--- src/rtl/imem_loader_pkg.sv ---
// imem_loader_pkg: shared states and sizing for the instruction-memory loader
package imem_loader_pkg;

    localparam int IMEM_DEPTH = 1024;
    localparam int LEN_W      = 16;
    localparam int LANES      = 4;

    typedef enum logic [2:0] {
        S_IDLE,
        S_LEN_HI,
        S_LEN_LO,
        S_DATA,
        S_LAST,
        S_DONE,
        S_ERROR,
        S_CSUM
    } state_t;

    function automatic logic accepts_bytes(input state_t s);
        return s inside {S_LEN_HI, S_LEN_LO, S_DATA, S_CSUM};
    endfunction

endpackage

--- src/rtl/imem_word_packer.sv ---
// imem_word_packer: collects stream bytes big-endian into 32-bit instruction words
module imem_word_packer
    import imem_loader_pkg::*;
(
    input  logic        clk,
    input  logic        rst_n,
    input  logic        clr,
    input  logic        en,
    input  logic [7:0]  data,
    output logic        word_valid,
    output logic [31:0] word
);

    logic [1:0]              lane;
    logic [8*(LANES-1)-1:0]  sr;

    // the 4th byte completes the word combinationally so the top can register it at once
    assign word_valid = en && lane == 2'(LANES - 1);
    assign word       = {sr, data};

    always_ff @(posedge clk or negedge rst_n) begin
        if (!rst_n) begin
            lane <= '0;
            sr   <= '0;
        end else if (clr) begin
            lane <= '0;
            sr   <= '0;
        end else if (en) begin
            lane <= lane + 2'd1;
            sr   <= {sr[8*(LANES-2)-1:0], data};
        end
    end

endmodule

--- src/rtl/imem_loader.sv ---
// imem_loader: fills instruction memory from a length-prefixed byte stream, then releases the core
// Define IMEM_LOADER_CHECKSUM_EN to require a trailing XOR checksum byte after the data.
module imem_loader
    import imem_loader_pkg::*;
#(
    parameter int DEPTH = IMEM_DEPTH,
    parameter int AW    = $clog2(DEPTH)
) (
    input  logic          clk,
    input  logic          rst_n,
    input  logic          start,
    input  logic          in_valid,
    input  logic [7:0]    in_data,
    output logic          in_ready,
    output logic          imem_we,
    output logic [AW-1:0] imem_addr,
    output logic [31:0]   imem_wdata,
    output logic          busy,
    output logic          done,
    output logic          err,
    output logic          core_run
);

    state_t           state, state_nx, after_data;
    logic             xfer, launch, word_valid, last_word;
    logic [7:0]       len_hi;
    logic [LEN_W-1:0] len, len_in, word_cnt;
    logic [31:0]      word;

    assign in_ready  = accepts_bytes(state);
    assign busy      = state inside {S_LEN_HI, S_LEN_LO, S_DATA, S_LAST, S_CSUM};
    assign done      = state == S_DONE;
    assign err       = state == S_ERROR;
    assign core_run  = done;
    assign xfer      = in_valid && in_ready;
    assign launch    = start && state inside {S_IDLE, S_DONE, S_ERROR};
    assign len_in    = {len_hi, in_data};
    assign last_word = word_valid && (word_cnt + LEN_W'(1)) == len;

`ifdef IMEM_LOADER_CHECKSUM_EN
    logic [7:0] csum;
    assign after_data = S_CSUM;
    always_ff @(posedge clk or negedge rst_n) begin
        if (!rst_n)
            csum <= '0;
        else
            csum <= launch ? 8'h00 : (xfer && state == S_DATA) ? csum ^ in_data : csum;
    end
`else
    assign after_data = S_LAST;
`endif

    imem_word_packer u_packer (
        .clk        (clk),
        .rst_n      (rst_n),
        .clr        (launch),
        .en         (xfer && state == S_DATA),
        .data       (in_data),
        .word_valid (word_valid),
        .word       (word)
    );

    always_ff @(posedge clk or negedge rst_n) begin
        if (!rst_n)
            state <= S_IDLE;
        else
            state <= state_nx;
    end

    always_comb begin
        state_nx = state;
        case (state)
            S_IDLE, S_DONE, S_ERROR: state_nx = launch ? S_LEN_HI : state;
            S_LEN_HI: state_nx = xfer ? S_LEN_LO : state;
            S_LEN_LO: state_nx = !xfer ? state
                               : 32'(len_in) > DEPTH ? S_ERROR
                               : len_in == '0 ? after_data : S_DATA;
            S_DATA:   state_nx = last_word ? after_data : state;
            S_LAST:   state_nx = S_DONE;
`ifdef IMEM_LOADER_CHECKSUM_EN
            S_CSUM:   state_nx = !xfer ? state : in_data == csum ? S_LAST : S_ERROR;
`endif
            default:  state_nx = S_IDLE;
        endcase
    end

    // word_cnt doubles as the write address; it stops at N <= DEPTH so it never wraps
    always_ff @(posedge clk or negedge rst_n) begin
        if (!rst_n) begin
            len_hi     <= '0;
            len        <= '0;
            word_cnt   <= '0;
            imem_we    <= 1'b0;
            imem_addr  <= '0;
            imem_wdata <= '0;
        end else begin
            imem_we <= word_valid;
            if (launch)
                word_cnt <= '0;
            if (xfer && state == S_LEN_HI)
                len_hi <= in_data;
            if (xfer && state == S_LEN_LO)
                len <= len_in;
            if (word_valid) begin
                imem_addr  <= word_cnt[AW-1:0];
                imem_wdata <= word;
                word_cnt   <= word_cnt + LEN_W'(1);
            end
        end
    end

endmodule

--- config.mk ---
export PLATFORM = ihp-sg13g2
export DESIGN_NAME = imem_loader
export DESIGN_NICKNAME = d
export VERILOG_FILES = /design/src/rtl/imem_loader_pkg.sv /design/src/rtl/imem_word_packer.sv /design/src/rtl/imem_loader.sv
export SDC_FILE = /design/constraint.sdc
export NUM_CORES = 1
export LEC_CHECK = 0
export BUFFER_PORTS_ARGS = -buffer_cell sg13g2_buf_2
export CAP_MARGIN = 20
export CELL_PAD_IN_SITES_DETAIL_PLACEMENT = 1
export CELL_PAD_IN_SITES_GLOBAL_PLACEMENT = 1
export CORE_MARGIN = 30
export CORE_UTILIZATION = 52
export DETAILED_ROUTE_END_ITERATION = 10
export PLACE_DENSITY = 0.95
export SETUP_SLACK_MARGIN = 0.1
export SLEW_MARGIN = 5
export SYNTH_ARGS = -nofsm -noshare
export SYNTH_HDL_FRONTEND = slang
export SYNTH_SLANG_ARGS = --single-unit
--- constraint.sdc ---
create_clock -name clk -period 2.25 [get_ports clk]
set_clock_uncertainty 0.05 [all_clocks]
set_input_delay 0.1125 -clock clk [delete_from_list [all_inputs] [get_ports clk]]
set_output_delay 0.1125 -clock clk [all_outputs]
set_load 0.02 [all_outputs]
--- ihp-sg13g2_excerpts/config.mk ---
# From ihp-sg13g2/config.mk (excerpt)
# The design's config.mk overrides what is set with ?=.
export DONT_USE_CELLS += \
sg13g2_lgcp_1 \
sg13g2_sighold \
sg13g2_slgcp_1 \
sg13g2_dfrbp_2
export MIN_ROUTING_LAYER    ?= Metal2
export MAX_ROUTING_LAYER    ?= Metal5
--- ihp-sg13g2_excerpts/tech.lef ---
# From ihp-sg13g2/lef/sg13g2_tech.lef (excerpt)
LAYER Metal2
  TYPE ROUTING ;
  DIRECTION VERTICAL ;
  PITCH 0.48 ;
  WIDTH 0.20 ;
END Metal2
LAYER Metal3
  TYPE ROUTING ;
  DIRECTION HORIZONTAL ;
  PITCH 0.42 ;
  WIDTH 0.20 ;
END Metal3
LAYER Metal4
  TYPE ROUTING ;
  DIRECTION VERTICAL ;
  PITCH 0.48 ;
  WIDTH 0.20 ;
END Metal4
LAYER Metal5
  TYPE ROUTING ;
  DIRECTION HORIZONTAL ;
  PITCH 0.42 ;
  WIDTH 0.20 ;
END Metal5
# From ihp-sg13g2/lef/sg13g2_stdcell.lef (excerpt)
SITE CoreSite
  CLASS CORE ;
  SIZE 0.48 BY 3.78 ;
END CoreSite
--- ihp-sg13g2_excerpts/setRC.tcl ---
# From ihp-sg13g2/setRC.tcl (excerpt)
# Resistance in kohm and capacitance in pF, per um of wire. Final timing uses extracted values instead.
set_layer_rc -layer Metal2 -resistance 2.53519E-03 -capacitance 1.69121E-04
set_layer_rc -layer Metal3 -resistance 1.54329E-03 -capacitance 1.82832E-04
set_layer_rc -layer Metal4 -resistance 6.31424E-04 -capacitance 1.66454E-04
set_layer_rc -layer Metal5 -resistance 6.84051E-04 -capacitance 8.57431E-05
set_wire_rc -signal -resistance 2.07259E-03 -capacitance 1.73072E-04
set_wire_rc -clock -resistance 2.48603E-03 -capacitance 1.44812E-04
--- ihp-sg13g2_excerpts/cells.lib ---
/* Parts of the Liberty data used for synthesis and timing (excerpt, values as in the source). It
   holds, for a selection of cell families, the type with the most instances after synthesis of run
   1. It also covers part of the worst setup path after layout of run 1. Delay tables are given for
   some arcs of that path. Of an arc's conditions, only those that set its delay on the path are
   kept. Further tables are examples, with their first few index points only. Everything else is
   left out. */
/* ihp-sg13g2/lib/sg13g2_stdcell_typ_1p20V_25C.lib */
library (sg13g2_stdcell_typ_1p20V_25C) {
  delay_model : table_lookup;
  capacitive_load_unit (1,pf);
  leakage_power_unit : "1pW";
  time_unit : "1ns";
  voltage_unit : "1V";
  input_threshold_pct_fall : 50;
  input_threshold_pct_rise : 50;
  nom_temperature : 25;
  nom_voltage : 1.2;
  output_threshold_pct_fall : 50;
  output_threshold_pct_rise : 50;
  slew_lower_threshold_pct_fall : 20;
  slew_lower_threshold_pct_rise : 20;
  slew_upper_threshold_pct_fall : 80;
  slew_upper_threshold_pct_rise : 80;
  operating_conditions (sg13g2_stdcell_typ_1p20V_25C) {
    process : 1;
    temperature : 25;
    voltage : 1.2;
  }
  lu_table_template (TIMING_DELAY_7x7ds1) {
    variable_1 : input_net_transition;
    variable_2 : total_output_net_capacitance;
  }
  power_lut_template (passive_POWER_7x1ds1) {
    variable_1 : input_transition_time;
  }
  cell (sg13g2_a21oi_1) {
    area : 9.072;
    cell_leakage_power : 114.477;
    pin (Y) {
      direction : "output";
      function : "!((A1*A2)+B1)";
      max_capacitance : 0.3;
    }
    pin (A1) {
      direction : "input";
      capacitance : 0.00301392;
    }
    pin (A2) {
      direction : "input";
      capacitance : 0.00304949;
    }
    pin (B1) {
      direction : "input";
      capacitance : 0.00287829;
    }
  }
  cell (sg13g2_a22oi_1) {
    area : 10.8486;
    pin (Y) {
      direction : "output";
      function : "!((A1*A2)+(B1*B2))";
      max_capacitance : 0.3;
      timing () {
        related_pin : "B1";
        timing_sense : negative_unate;
        timing_type : combinational;
        when : "(A1 * !A2)";
        cell_rise (TIMING_DELAY_7x7ds1) {
          index_1 ("0.0186, 0.0966, 0.174, 0.3294, 0.6408, 1.263, 2.5074");
          index_2 ("0.001, 0.0234, 0.039, 0.0648, 0.108, 0.18, 0.3");
          values ( \
            "0.0570122, 0.189285, 0.279486, 0.428416, 0.677611, 1.09264, 1.78424", \
            "0.0875936, 0.225227, 0.315707, 0.46484, 0.714441, 1.12967, 1.82213", \
            "0.108453, 0.259634, 0.350844, 0.499918, 0.749359, 1.16515, 1.85599", \
            "0.1374, 0.321113, 0.41991, 0.572738, 0.822456, 1.23777, 1.92887", \
            "0.176961, 0.416226, 0.535882, 0.70812, 0.969771, 1.38781, 2.07851", \
            "0.227735, 0.547114, 0.701041, 0.916426, 1.22169, 1.67299, 2.37297", \
            "0.292571, 0.718108, 0.926576, 1.20906, 1.60081, 2.14383, 2.92616" \
          );
        }
      }
    }
    pin (A1) {
      direction : "input";
      capacitance : 0.00310361;
    }
    pin (A2) {
      direction : "input";
      capacitance : 0.00309569;
    }
    pin (B1) {
      direction : "input";
      capacitance : 0.00303787;
    }
    pin (B2) {
      direction : "input";
      capacitance : 0.00301539;
    }
  }
  cell (sg13g2_and4_1) {
    area : 14.5152;
    pin (X) {
      direction : "output";
      function : "(A*B*C*D)";
      max_capacitance : 0.3;
      timing () {
        related_pin : "A";
        timing_sense : positive_unate;
        timing_type : combinational;
        cell_rise (TIMING_DELAY_7x7ds1) {
          index_1 ("0.0186, 0.0966, 0.174, 0.3294, 0.6408, 1.263, 2.5074");
          index_2 ("0.001, 0.0234, 0.039, 0.0648, 0.108, 0.18, 0.3");
          values ( \
            "0.113783, 0.19665, 0.242218, 0.314731, 0.434768, 0.634549, 0.966897", \
            "0.14386, 0.227413, 0.2729, 0.345443, 0.465448, 0.665044, 0.997441", \
            "0.168425, 0.252895, 0.298685, 0.371451, 0.491633, 0.691146, 1.02355", \
            "0.205512, 0.291996, 0.338017, 0.410977, 0.531537, 0.730977, 1.06367", \
            "0.258575, 0.351427, 0.397371, 0.469836, 0.589715, 0.788515, 1.12142", \
            "0.332953, 0.439785, 0.486001, 0.559043, 0.678693, 0.87797, 1.20978", \
            "0.438103, 0.566954, 0.618976, 0.693217, 0.813993, 1.01386, 1.3455" \
          );
        }
      }
    }
    pin (A) {
      direction : "input";
      capacitance : 0.00236977;
    }
    pin (B) {
      direction : "input";
      capacitance : 0.00249579;
    }
    pin (C) {
      direction : "input";
      capacitance : 0.00249119;
    }
    pin (D) {
      direction : "input";
      capacitance : 0.00249915;
    }
  }
  cell (sg13g2_dfrbpq_1) {
    area : 48.9888;
    cell_leakage_power : 510.516;
    pin (Q) {
      direction : "output";
      function : "IQ";
      max_capacitance : 0.3;
    }
    pin (CLK) {
      direction : "input";
      capacitance : 0.00276968;
      internal_power () {
        rise_power (passive_POWER_7x1ds1) {
          index_1 ("0.0186, 0.0966, 0.174");
          values ( \
            "0.0110468, 0.0106605, 0.0106869" \
          );
        }
      }
    }
    pin (D) {
      direction : "input";
      capacitance : 0.00141962;
    }
    pin (RESET_B) {
      direction : "input";
      capacitance : 0.00508666;
    }
    ff (IQ,IQN) {
      clear : "RESET_B'";
      clocked_on : "CLK";
      next_state : "D";
    }
  }
  cell (sg13g2_mux2_1) {
    area : 18.144;
    cell_leakage_power : 246.339;
    pin (X) {
      direction : "output";
      function : "(!S*A0)+(S*A1)";
      max_capacitance : 0.3;
    }
    pin (A0) {
      direction : "input";
      capacitance : 0.00278055;
    }
    pin (A1) {
      direction : "input";
      capacitance : 0.00288461;
    }
    pin (S) {
      direction : "input";
      capacitance : 0.00505031;
    }
  }
  cell (sg13g2_nand2_1) {
    area : 7.2576;
    cell_leakage_power : 81.2456;
    pin (Y) {
      direction : "output";
      function : "!(A*B)";
      max_capacitance : 0.3;
    }
    pin (A) {
      direction : "input";
      capacitance : 0.00288593;
    }
    pin (B) {
      direction : "input";
      capacitance : 0.00297812;
    }
  }
  cell (sg13g2_o21ai_1) {
    area : 9.072;
    cell_leakage_power : 126.64;
    pin (Y) {
      direction : "output";
      function : "!((A1+A2)*B1)";
      max_capacitance : 0.3;
    }
    pin (A1) {
      direction : "input";
      capacitance : 0.00337155;
    }
    pin (A2) {
      direction : "input";
      capacitance : 0.0033406;
    }
    pin (B1) {
      direction : "input";
      capacitance : 0.00320963;
    }
  }
}
### Word level (Yosys, flattened, before mapping)

Cells that the tools add are included.

| storage, ports and cells | value |
|---|---|
| register bits | 112 |
| bits of input ports | 12 |
| output and inout port bits | 48 |
| word-level logic and storage cells | 54 |

| cells by class | value |
|---|---|
| $add $sub $neg | 2 |
| $lt $le $gt $ge | 1 |
| equality and inequality tests | 13 |
| muxes and demuxes | 13 |
| reduce and logical (&&, ||, !) cells | 16 |

Operator list:

| kind | count |
|---|---|
| 24-bit two-way mux | 2 |
| 16-bit two-way mux | 2 |
| 3-bit two-way mux | 6 |
| 16-bit by 1-bit adder with 16-bit output, second input constant | 1 |
| 16-bit equality test | 1 |
| 16-bit by 11-bit greater-than comparator with 1-bit output, second input constant | 1 |
| 16-bit zero test | 1 |
| 3-bit one-hot mux with 5 select lines | 1 |
| 3-bit equality test, second input constant | 4 |
| 2-bit != test, second input constant | 4 |
| 1-bit logical AND | 7 |
| 3-bit by 2-bit equality test with 1-bit output, second input constant | 2 |
| 5-bit nonzero test | 1 |
| 2-bit two-way mux | 2 |
| 4-bit AND reduction | 1 |
| 2-bit nonzero test | 2 |
| 4-bit nonzero test | 1 |
| 3-bit by 1-bit equality test with 1-bit output, second input constant | 1 |
| 3-bit zero test | 1 |
| 3-bit nonzero test | 1 |
| 3-bit OR reduction | 1 |
| 2-bit by 1-bit adder with 2-bit output, second input constant | 1 |
| 2-bit equality test, second input constant | 1 |

### Logic depth before layout (Yosys ltp)

Gate-level depths: netlist of run 1.

| logic depth | value |
|---|---|
| word-level depth | 8 |
| depth in mapped cells | 12 |
| gate-level depth less buffers | 8 |

### Cells and area by module

Synthesis of run 1 repeated with hierarchy kept, for this count alone.

| second synthesis, totals | value |
|---|---|
| cells, all modules | 518 |
| area, all modules | 10514.3 sq um |

By module, submodules not included:

| module | times used | cells an instance | area an instance (sq um) | sequential area each (sq um) |
|---|---|---|---|---|
| imem_loader | 1 | 396 | 8090.3 | 4213.0 |
| imem_word_packer | 1 | 122 | 2424.0 | 1273.7 |

### Worst setup path before layout of run 1

No wires, ideal clock.

| timing | value |
|---|---|
| path kind | register to register |
| from | register word_cnt[3] |
| to | register state[2] |
| setup time | 115 ps |
| arrival | 1287 ps |
| data required time | 2085 ps |
| slack | 798 ps |
| cell stages (with the launch flop) | 10 |
| buffers on the path | 3 |
| period minus slack after synthesis | 1452 ps |
| path through | dfrbpq_1 > buf_2 > and4_1 > buf_2 > and3_1 > buf_1 > mux2_1 > nor4_2 > and4_1 > or2_1 |

| on the way | value |
|---|---|
| longest elaborated chain between the ends | 5 |

Ends and longest elaborated chain:

| element | RTL line | RTL |
|---|---|---|
| from (decl) | imem_loader.sv:27 | `logic [LEN_W-1:0] len, len_in, word_cnt;` |
| from (signal assigned) | imem_loader.sv:107 | `word_cnt <= word_cnt + LEN_W'(1);` |
| 16-bit by 1-bit adder with 16-bit output | imem_loader.sv:38 | `assign last_word = word_valid && (word_cnt + LEN_W'(1)) == len;` |
| 16-bit equality test | imem_loader.sv:38 |  |
| 1-bit logical AND | imem_loader.sv:38 |  |
| 2-bit != test (no source line) | - |  |
| 4-bit AND reduction (no source line) | - |  |
| to (signal assigned) | imem_loader.sv:67 | `state <= state_nx;` |
| to (decl) | imem_loader.sv:24 | `state_t state, state_nx, after_data;` |

Every way passes these cells.
A chain may end at the register's enable or synchronous reset.

### Worst setup path after layout of run 1

| timing | value |
|---|---|
| from | register word_cnt[6] |
| to | register state[2] |

The elaborated chain is that of the path after synthesis.

### The excerpt's cells in the synthesized netlist of run 1

Cells by type:

| library cell | count | area (sq um) |
|---|---|---|
| dfrbpq_1 | 112 | 5486.7 |
| mux2_1 | 74 | 1342.7 |
| nand2_1 | 64 | 464.5 |
| o21ai_1 | 37 | 335.7 |
| a21oi_1 | 36 | 326.6 |
| and4_1 | 3 | 43.5 |
| a22oi_1 | 1 | 10.8 |
| other types (24) | 152 | 1533.2 |
| total | 479 | 9543.7 |

### Cell delays on the worst setup path of the routed design of run 1

Loads are pin plus wire capacitance. Wire resistance can move a delay away from a plain table lookup.

| start of the path | value |
|---|---|
| path kind | register to register |
| clock arrival at the launching flip-flop | 0.3392 ns |

Arc by arc:

| library cell | arc | edge in and out | wire delay to the input (ns) | input transition (ns) | fanout | output load (pF) | cell delay (ns) | output arrival (ns) |
|---|---|---|---|---|---|---|---|---|
| dfrbpq_1 | CLK->Q | rise->rise | 0.0000 | 0.0365 | 8 | 0.0363 | 0.2656 | 0.6049 |
| nand4_1 | C->Y | rise->fall | 0.0005 | 0.1522 | 7 | 0.0402 | 0.4377 | 1.0430 |
| nor4_1 | B->Y | fall->rise | 0.0010 | 0.4560 | 2 | 0.0178 | 0.4170 | 1.4610 |
| mux2_1 | S->X | rise->fall | 0.0002 | 0.3715 | 1 | 0.0094 | 0.2544 | 1.7156 |
| a22oi_1 | B1->Y | fall->rise | 0.0001 | 0.0525 | 1 | 0.0069 | 0.1057 | 1.8215 |
| and4_1 | A->X | rise->rise | 0.0001 | 0.0983 | 3 | 0.0188 | 0.2106 | 2.0322 |
| or2_1 | B->X | rise->rise | 0.0004 | 0.0996 | 1 | 0.0028 | 0.0927 | 2.1253 |

| at the end point | value |
|---|---|
| arrival | 2.1253 ns |
| data required time | 2.4279 ns |
| slack | 0.3025 ns |

==> results.py, run 1 <==
metrics = {
    "status": {
        "outcome": "complete, but fails checks",
        "failed_checks": "max-fanout violations",
    },
    "timing": {
        "fmax_ghz": 0.5135,
        "rsz0062_at_grt": "false",
        "fin_setup_tns_ps": 0,
        "finalSetupViolations": 0,
        "post-route-period-util_pct": 86.55,
        "slew_headroom_pct": 81.27,
        "worstMarginPinSlew_ps": 469.5,
        "finalCriticalPeriod_ps": 1947,
        "drv_fanout": 1,
        "final_hold_viol_count": 0,
        "slew_viol_final": 0,
    },
    "cts": {
        "cts_sinks": 112,
        "cts_inserted_buffers": 17,
        "clk_pin_slew_ps": 40,
        "htree_levels": 4,
        "clkLatencyLatePin_ps": 340,
        "cts_tree": "done",
        "clk_path_buf_depth": 2,
        "post-cts-setup-buffers": 0,
        "cts_resized": 0,
        "cts-root-buf": "buf_4",
    },
    "routing": {
        "wl_metal3_um": 8392,
        "post_drt_wl_per_cell_um": 34.73,
        "ant_nets": 0,
        "drt_pass1_iterations": 4,
        "drt-metal2-wl_um": 11040,
        "drt_iter0_drc": 196,
        "drc": 0,
        "route.metal4.wl_um": 439,
        "via_per_inst": 6.834,
        "wirelength_um": 19870,
        "vias": 3909,
    },
    "yosys": {
        "syn_avg_cell_area_um2": 19.92,
        "ys_seq_area_share_pct": 57.49,
        "syn_area_um2": 9544,
        "synth_area_leader_cell": "dfrbpq_1",
        "yosys_warnings": 1,
        "ys.flop_type": "dfrbpq_1",
        "synth.distinct_cells": 31,
        "ys_seq_elements": 112,
        "synth_top_cell_area_share_pct": 57.49,
        "synth_cells": 479,
        "synthTopCellsByArea": "dfrbpq_1, mux2_1, nand2_1",
        "syn_nets": 491,
    },
    "final_layout": {
        "post_route_cells_drive_above_1_share_pct": 14.86,
        "syn2layout_area_growth_pct": 11.08,
        "layout_common_cells": "dfrbpq_1, mux2_1, nand2_1, buf_2, buf_1",
        "final_common_cell": "dfrbpq_1",
        "n_fill_cell": 1095,
        "n_antenna_cell": 0,
        "nets": 586,
    },
    "power_and_ir_drop": {
        "pwr_density_cell_nw_per_um2": 555.3,
        "p_total_mw": 5.887,
        "vdd_ir_drop_max_v": 0.006191,
        "power.leakage_nw": 453.7,
    },
    "die": {
        "dieArea_um2": 38210,
        "initial_core_util_pct": 53.48,
        "fp.dieH_um": 195.5,
        "num_rows": 35,
        "ios": 60,
        "fp.dieW_um": 195.5,
        "core_area_um2": 17840,
        "well_tap_count": 0,
    },
    "global_route": {
        "grt-busiest-layer": "Metal2",
        "grtUsageTotal_pct": 7.028,
        "grt_overflow_total": 0,
        "grt_max_degree": 17,
        "grt_use_metal4_pct": 0.1139,
        "first_global_vias": 4150,
        "grt_use_metal3_pct": 10.44,
        "grt_pass1_wl_um": 31000,
        "grt_use_metal2_pct": 18.46,
        "antenna_found_initial": 0,
    },
    "setup_path": {
        "required_ps": 2430,
        "r2r_setup_slack_ps": 300,
        "r2r_cells": 6,
        "reg2reg_to": "state[2]$_DFFE_PN0P_",
        "crit_family": "simple AND/OR/NAND/NOR gates",
        "cp_data_arrival_time_ps": 2130,
        "cp_num_buf_inv": 0,
        "worstSetupPathType": "flip-flop to flip-flop",
        "crit_path_end_kind": "flip-flop",
        "cp-start-kind": "flip-flop",
        "r2r_start": "word_cnt[6]$_DFFE_PN0P_",
        "crit_slowest_cell": "nand4_1",
        "crit_fanout": 8,
        "crit_chain": "nand4_1 -> nor4_1 -> mux2_1 -> a22oi_1 -> and4_1 -> or2_1",
        "cpPeakStageDelay_ps": 440,
    },
    "min_path": {
        "hold_depth": 5,
        "holdPathEnd": "state[0]$_DFFE_PN0P_",
        "hold_path.class": "input pin to flip-flop",
        "hold_start": "start",
    },
    "place": {
        "dp_hpwl_um": 14740,
        "numPortBuffers": 59,
        "place_congestion": 0.5371,
    },
    "run": {
        "cap_viol_max_count": 0,
    },
}
-- metal layers --
metal   vias to the layer above  part of all wire, %
Metal1                     1917                    -
Metal2                     1917                   56
Metal3                       75                   42
Metal4                        0                  2.2
Metal5                        -                    0
-- kinds of logic after synthesis --
| logic type | synth area share (%) |
|---|---|
| AO/OA/AOI/OAI | 7.319 |
| XOR/XNOR | 2.890 |
| buffers and inverters | 4.430 |
| flip-flops | 57.49 |
| multiplexers | 14.07 |
| AND/OR/NAND/NOR | 13.80 |
-- synthesized netlist by cell type (3+ instances only) --
cell type  number
and3_1          3
nand3b_1        7
dfrbpq_1      112
xor2_1          5
nor3_1          3
and2_1          5
inv_1           6
mux2_1         74
nand4_1         3
nor4_1          6
and4_1          3
nand3_1        10
nor2_1         23
or3_1           3
or2_1           4
nand2_1        64
buf_2          15
buf_4           3
xnor2_1        14
nor2b_1         5
a21oi_1        36
buf_1          21
nand2b_1        7
o21ai_1        37
-- report_power, final --
group | internal, mW | total, mW | switching, mW
sequential | 3.42 | 3.72 | 0.302
clock | 0.537 | 0.998 | 0.460
combinational | 0.562 | 1.17 | 0.604
-- layout make-up --
type,instances,area (um2),area share [%]
Sequential cell,112,5487,51.75
Multi-Input combinational cell,319,3634,34.28
Clock buffer,17,391.9,3.697
Timing Repair Buffer,117,1045,9.858
Inverter,7,43.55,0.4107
-- worst register-to-register path: stages, from the launching register on --
cell and delay [ps]:
dfrbpq_1 270, nand4_1 440, nor4_1 420, mux2_1 250
a22oi_1 110, and4_1 210, or2_1 90
-- through the flow --
step	instances	utilization, %	cell area, um2	hold WS, ps	worst slack (ps)
global route	572	59.41	10600	44.65	189.7
floorplan	479	-	9544	159.5	797.7
detailed placement	546	56.39	10060	228.6	360.0
finish	572	59.41	10600	45.53	302.5
global placement	546	56.39	10060	229.8	553.6
CTS	572	59.41	10600	36.50	334.5
-- worst max-delay path by stage --
stage	start	to	slack [ps]	cells past startpoint
2_1_floorplan	word_cnt[3]$_DFFE_PN0P_	state[2]$_DFFE_PN0P_	800	9
3_3_place_gp	word_cnt[3]$_DFFE_PN0P_	state[2]$_DFFE_PN0P_	550	6
3_5_place_dp	word_cnt[2]$_DFFE_PN0P_	state[2]$_DFFE_PN0P_	360	6
4_1_cts	word_cnt[2]$_DFFE_PN0P_	state[2]$_DFFE_PN0P_	330	6
5_1_grt	word_cnt[2]$_DFFE_PN0P_	state[2]$_DFFE_PN0P_	190	6
6_report	word_cnt[6]$_DFFE_PN0P_	state[2]$_DFFE_PN0P_	300	6
-- registers in the layout, summed over array words and instances (netlist names) --
name	cells
imem_wdata	32
u_packer.sr	24
len	16
word_cnt	16
imem_addr	10
len_hi	8
state	3
u_packer.lane	2
imem_we	1
-- what timing repair did --
| item | CTS | global route |
|---|---|---|
| endpoints found under the setup margin | 0 | 0 |
| hold buffers | 9 | 0 |
| hold endpoints to repair | 34 | 0 |
Note: power is estimated with default switching activity, not from simulation.
==> run 2, diff against run 1 <==
Settings changed: BUFFER_PORTS_ARGS -buffer_cell sg13g2_buf_2 to -buffer_cell sg13g2_buf_4.
==> run 2 against run 1 <==
  * Final cell count decreased by 0.17%
  * Largest power group unchanged
  * First-iteration DRC count down 13%
  * Non-clock buffer count fell by 1
  * Worst hold slack worse by 28 ps
  * Sequential power is essentially flat
  * Clock-buffer cell count unchanged
  * Worst setup slack gained 84 ps
  * Critical path depth did not move
  * Utilization is 1.7 points higher
  * Combinational power grew 4%
  * The run still ends with max-fanout violations unresolved
==> results.py, run 2 (synthesized netlist as in run 1, its figures left out) <==
metrics = {
    "final_layout": {
        "n_antenna_cell": 0,
        "n_fill_cell": 1067,
        "largest_register_ffs": 32,
        "postLayoutCellArea_um2": 10910,
        "post-route-util_pct": 61.14,
        "syn2layout_area_growth_pct": 14.32,
        "largest-register": "imem_wdata",
        "layout_common_cells": "dfrbpq_1, mux2_1, nand2_1, buf_4, buf_1",
        "post_route_cells_drive_above_1_share_pct": 14.36,
        "largestRegisters": "imem_wdata x32, u_packer.sr x24",
        "final_common_cell": "dfrbpq_1",
        "nets": 585,
    },
    "cts": {
        "htree_levels": 4,
        "cts-root-buf": "buf_4",
        "postCtsHoldBufs": 9,
        "clk_path_buf_depth": 2,
        "post-cts-setup-buffers": 0,
        "cts_sinks": 112,
        "clk_pin_slew_ps": 40,
        "cts_resized": 0,
        "cts_inserted_buffers": 17,
        "clkLatencyLatePin_ps": 340,
        "cts_tree": "done",
    },
    "timing": {
        "final_hold_viol_count": 0,
        "rsz0062_at_grt": "false",
        "drv_fanout": 1,
        "worstMarginPinSlew_ps": 447.6,
        "finalSetupViolations": 0,
        "slew_viol_final": 0,
        "fmax_ghz": 0.5367,
        "slew_headroom_pct": 82.15,
        "fin_setup_tns_ps": 0,
        "finalCriticalPeriod_ps": 1863,
        "hold_ws_ps": 17.64,
        "post-route-period-util_pct": 82.82,
    },
    "routing": {
        "drt_pass1_iterations": 4,
        "via_per_inst": 6.797,
        "drt_iter0_drc": 171,
        "post_drt_wl_per_cell_um": 34.26,
        "wirelength_um": 19570,
        "vias": 3881,
        "ant_nets": 0,
        "drc": 0,
    },
    "setup_path": {
        "worstSetupPathType": "flip-flop to flip-flop",
        "cp-start-kind": "flip-flop",
        "required_ps": 2430,
        "crit_fanout": 8,
        "crit_path_end_kind": "flip-flop",
        "cp_data_arrival_time_ps": 2040,
    },
    "power_and_ir_drop": {
        "vdd_ir_drop_max_v": 0.003434,
        "pwr_density_cell_nw_per_um2": 543.1,
        "power.leakage_nw": 447.3,
        "p_total_mw": 5.925,
    },
    "min_path": {
        "hold_path.class": "input pin to flip-flop",
    },
    "place": {
        "place_congestion": 0.5375,
        "numPortBuffers": 59,
        "dp_hpwl_um": 15230,
        "placed_area_um2": 10370,
    },
    "die": {
        "initial_core_util_pct": 53.48,
        "num_rows": 35,
        "dieArea_um2": 38210,
        "ios": 60,
        "core_area_um2": 17840,
        "fp.dieW_um": 195.5,
        "well_tap_count": 0,
        "fp.dieH_um": 195.5,
    },
    "global_route": {
        "first_global_vias": 4157,
        "grtUsageTotal_pct": 6.890,
        "grt_pass1_wl_um": 30500,
        "antenna_found_initial": 0,
        "grt_max_degree": 17,
        "grt_overflow_total": 0,
    },
    "status": {
        "outcome": "complete, but fails checks",
        "failed_checks": "max-fanout violations",
    },
    "run": {
        "cap_viol_max_count": 0,
    },
}
==> run 2: cell types whose count changed in the layout (fill, tap and decap cells not counted) <==
cell,previous run,this run
buf_4,1,60
buf_2,63,1
buf_1,45,47
==> run 2: path summary, 6_finish.rpt <==
path | startpoint | to | slack [ps] | cells past startpoint
max | word_cnt[6]$_DFFE_PN0P_ | state[2]$_DFFE_PN0P_ | 390 | 6
min | start | state[0]$_DFFE_PN0P_ | 20 | 5
max reg2reg | word_cnt[6]$_DFFE_PN0P_ | state[2]$_DFFE_PN0P_ | 390 | 6
min reg2reg | u_packer.sr[19]$_DFFE_PN0P_ | u_packer.sr[19]$_DFFE_PN0P_ | 250 | 2
max in group asynchronous | rst_n | imem_addr[1]$_DFFE_PN0P_ | 1160 | 5
min in group asynchronous | rst_n | state[0]$_DFFE_PN0P_ | 310 | 2
==> run 2: power breakdown <==
group	total, mW	switching (mW)	internal, mW
registers	3.71	0.293	3.42
logic	1.22	0.602	0.614
clock network	0.996	0.459	0.537
total	5.92	1.35	4.57
==> run 2: per-layer routing <==
| layer | track usage, % | wire (um) |
|---|---|---|
| Metal2 | 18.16 | 10810 |
| Metal4 | 0.04555 | 516 |
| Metal5 | 0 | 0 |
| Metal3 | 10.23 | 8243 |
==> run 2: cell type report <==
type                       count  area, um2  share of cell area, %
sequential                   112       5487                  50.29
multi-input combinational    319       3634                  33.31
timing repair buffer         116       1354                  12.41
clock buffer                  17      391.9                  3.592
inverter                       7      43.55                 0.3991
==> run 2: critical path: stages, from the launching register on <==
cell and delay [ps]:
dfrbpq_1 270, nand4_1 430, nor4_1 370, mux2_1 240
a22oi_1 90, and4_1 210, or2_1 90
==> run 2: metrics by stage <==
step                      setup WS, ps  std cells
after global routing             220.5        571
final                            386.6        571
after floorplan                  797.7        479
after CTS                        405.3        571
after global placement           522.3        545
after detailed placement         423.2        545
==> run 3, diff against run 2 <==
Settings changed: ABC_AREA from default to 1, CORE_UTILIZATION 52 to 42, PLACE_DENSITY 0.95 to 0.89.
Clock period 2.25 ns to 1.6 ns, I/O delays scaled along.
==> run 3 against run 2 <==
  * The run ends with max-fanout violations, negative setup slack unresolved
  * Register-to-register slack got worse by 790 ps
  * Critical path depth grew 8
  * Final area rose by 7.5%
  * Worst hold slack better by 10 ps
  * Wire length grew 14%
  * Die area increased by 11%
  * Clock-buffer cell count unchanged
  * Combinational power grew 65%
  * Critical path type unchanged
==> results.py, run 3 <==
metrics = {
    "status": {
        "outcome": "complete, but fails checks",
        "failed_checks": "max-fanout violations, negative setup slack",
    },
    "yosys": {
        "synth.distinct_cells": 25,
        "yosys_warnings": 1,
        "yosysMostFrequentCell": "dfrbpq_1",
        "syn_nets": 544,
        "ys_top_cells_by_count": "dfrbpq_1, nand2_1, inv_1",
        "synth_area_leader_cell": "dfrbpq_1",
        "ys_seq_area_share_pct": 61.14,
        "ys_seq_elements": 112,
        "synth_top_cell_area_share_pct": 61.14,
        "syn_avg_cell_area_um2": 16.87,
        "synthTopCellsByArea": "dfrbpq_1, nand2_1, o21ai_1",
        "synth_cells": 532,
        "syn_area_um2": 8974,
        "ys.flop_type": "dfrbpq_1",
    },
    "timing": {
        "finalCriticalPeriod_ps": 2005,
        "hold_ws_ps": 28.10,
        "drv_fanout": 1,
        "slew_headroom_pct": 90.01,
        "final_hold_viol_count": 0,
        "setup_slack_ps": -404.6,
        "fin_setup_tns_ps": -1183,
        "post-route-period-util_pct": 125.3,
        "worstMarginPinSlew_ps": 250.6,
        "fmax_ghz": 0.4989,
        "slew_viol_final": 0,
        "finalSetupViolations": 3,
        "rsz0062_at_grt": "true",
    },
    "global_route": {
        "first_global_vias": 4518,
        "grt_max_degree": 17,
        "grtUsageTotal_pct": 6.673,
        "antenna_found_initial": 0,
        "grt_overflow_total": 0,
        "grt_pass1_wl_um": 32250,
    },
    "setup_path": {
        "worstSetupPathType": "flip-flop to flip-flop",
        "crit_chain": "nand2_2 -> nor3_2 -> nand4_1 -> nor3_2 -> xnor2_1 -> nor2_2 -> nor3_1 -> nand3_1 -> nor2_2 -> nand3_1 -> nand2_2 -> buf_1 -> nand3_1 -> nand2_2",
        "cp_num_buf_inv": 1,
        "required_ps": 1730,
        "crit_path_end_kind": "flip-flop",
        "cp-start-kind": "flip-flop",
        "crit_slowest_cell": "xnor2_1",
        "cp_data_arrival_time_ps": 2130,
        "cpPeakStageDelay_ps": 250,
        "crit_family": "simple AND/OR/NAND/NOR gates",
        "crit_fanout": 4,
    },
    "power_and_ir_drop": {
        "pwr_density_cell_nw_per_um2": 795.0,
        "power.leakage_nw": 591.3,
        "vdd_ir_drop_max_v": 0.006354,
    },
    "cts": {
        "cts_inserted_buffers": 17,
        "clk_pin_slew_ps": 30,
        "cts_tree": "done",
        "cts-root-buf": "buf_8",
        "cts_sinks": 112,
        "htree_levels": 4,
        "clk_path_buf_depth": 2,
        "clkLatencyLatePin_ps": 300,
    },
    "run": {
        "cap_viol_max_count": 0,
    },
    "routing": {
        "post_drt_wl_per_cell_um": 31.67,
        "via_per_inst": 6.314,
        "vias": 4439,
        "wirelength_um": 22260,
        "drt_iter0_drc": 232,
        "drt_pass1_iterations": 4,
        "drc": 0,
        "drt-metal2-wl_um": 12770,
        "ant_nets": 0,
        "wl_metal3_um": 8674,
        "route.metal4.wl_um": 810,
    },
    "die": {
        "core_area_um2": 20960,
        "num_rows": 38,
        "well_tap_count": 0,
        "ios": 60,
        "initial_core_util_pct": 42.82,
        "dieArea_um2": 42510,
        "fp.dieW_um": 206.2,
        "fp.dieH_um": 206.2,
    },
    "final_layout": {
        "multi_input_area_um2": 3041,
        "regArea_um2": 5494,
        "largest_register_ffs": 32,
        "syn2layout_area_growth_pct": 30.75,
        "instances_no_fill": 703,
        "largestRegisters": "imem_wdata x32, u_packer.sr x24",
        "n_antenna_cell": 0,
        "final_common_cell": "dfrbpq_1",
        "post-route-util_pct": 55.98,
        "nets": 717,
        "largest-register": "imem_wdata",
        "layout_common_cells": "dfrbpq_1, nand2_1, buf_1, buf_4, o21ai_1",
        "post_route_cells_drive_above_1_share_pct": 21.05,
        "n_fill_cell": 1332,
    },
    "place": {
        "post-place-ws_ps": -368.4,
        "numPortBuffers": 59,
        "place_congestion": 0.5096,
        "place_inst": 663,
        "dp_hpwl_um": 15280,
    },
    "min_path": {
        "hold_path.class": "input pin to flip-flop",
    },
}
[run 3: changes by cell type after synthesis, sizes merged, moves of 5 or more]
cell	before	now
nand3	10	18
nand2	64	99
nor3	4	11
nand3b	7	1
inv	7	66
buf	41	23
o21ai	37	64
nor2	24	59
mux2	74	5
a21oi	36	44
nor4	8	2
nand2b	7	2
[run 3: worst min-delay path: stages]
cell and delay [ps]:
buf_4 70, nand2_1 110, o21ai_1 70
[run 3: where the power goes]
group          switching, mW  internal, mW
clock network          0.779          1.50
registers              0.299          4.75
logic                   1.15         0.855
[run 3: worst paths after layout]
path	to	cells after the start	slack, ps	startpoint
setup / recovery	state[1]$_DFFE_PN0P_	14	-400	word_cnt[1]$_DFFE_PN0P_
hold / removal	len_hi[2]$_DFFE_PN0P_	3	30	in_valid
setup reg to reg	state[1]$_DFFE_PN0P_	14	-400	word_cnt[1]$_DFFE_PN0P_
hold reg to reg	len_hi[4]$_DFFE_PN0P_	2	250	len_hi[4]$_DFFE_PN0P_
max in group asynchronous	imem_addr[4]$_DFFE_PN0P_	4	610	rst_n
min in group asynchronous	len_hi[7]$_DFFE_PN0P_	2	320	rst_n
[run 3: kinds of logic (layout without fill, tap and decap cells)]
group | count (synthesis) | after routing | share of synthesized area, %
simple gates | 199 | 199 | 17.81
flops | 112 | 112 | 61.14
buf+inv | 89 | 260 | 6.066
compound gates | 109 | 109 | 11.06
mux | 5 | 5 | 1.011
xor+xnor | 18 | 18 | 2.911
[run 3: layout make-up]
| type | count | area share, % |
|---|---|---|
| clock buffers | 17 | 6.386 |
| inverters | 66 | 3.108 |
| multi-input cells | 331 | 25.92 |
| flip-flops and latches | 112 | 46.82 |
| repair buffers | 177 | 17.77 |
[run 3: stage by stage]
step | total power [mW] | area (um2)
floorplan | 5.896 | 8981
global placement | 6.615 | 10350
detailed placement | 6.755 | 10350
CTS | 9.124 | 11400
global route | 9.676 | 11730
finish | 9.329 | 11730
[run 3: what timing repair did]
item,CTS,global route
cloned,0,0
endpoints found under the hold margin,31,0
pin swaps,5,12
endpoints found under the setup margin,74,73
setup buffers,6,7
resized for setup,27,47
hold buffers,10,0
[run 3: per-layer routing]
metal   global-route usage (%)  part of all wire (%)  vias to the layer above
Metal5                       0                 0.031                        -
Metal1                       -                     -                     2147
Metal4                 0.05182                   3.6                        2
Metal2                   18.04                    57                     2155
Metal3                   9.530                    39                      135
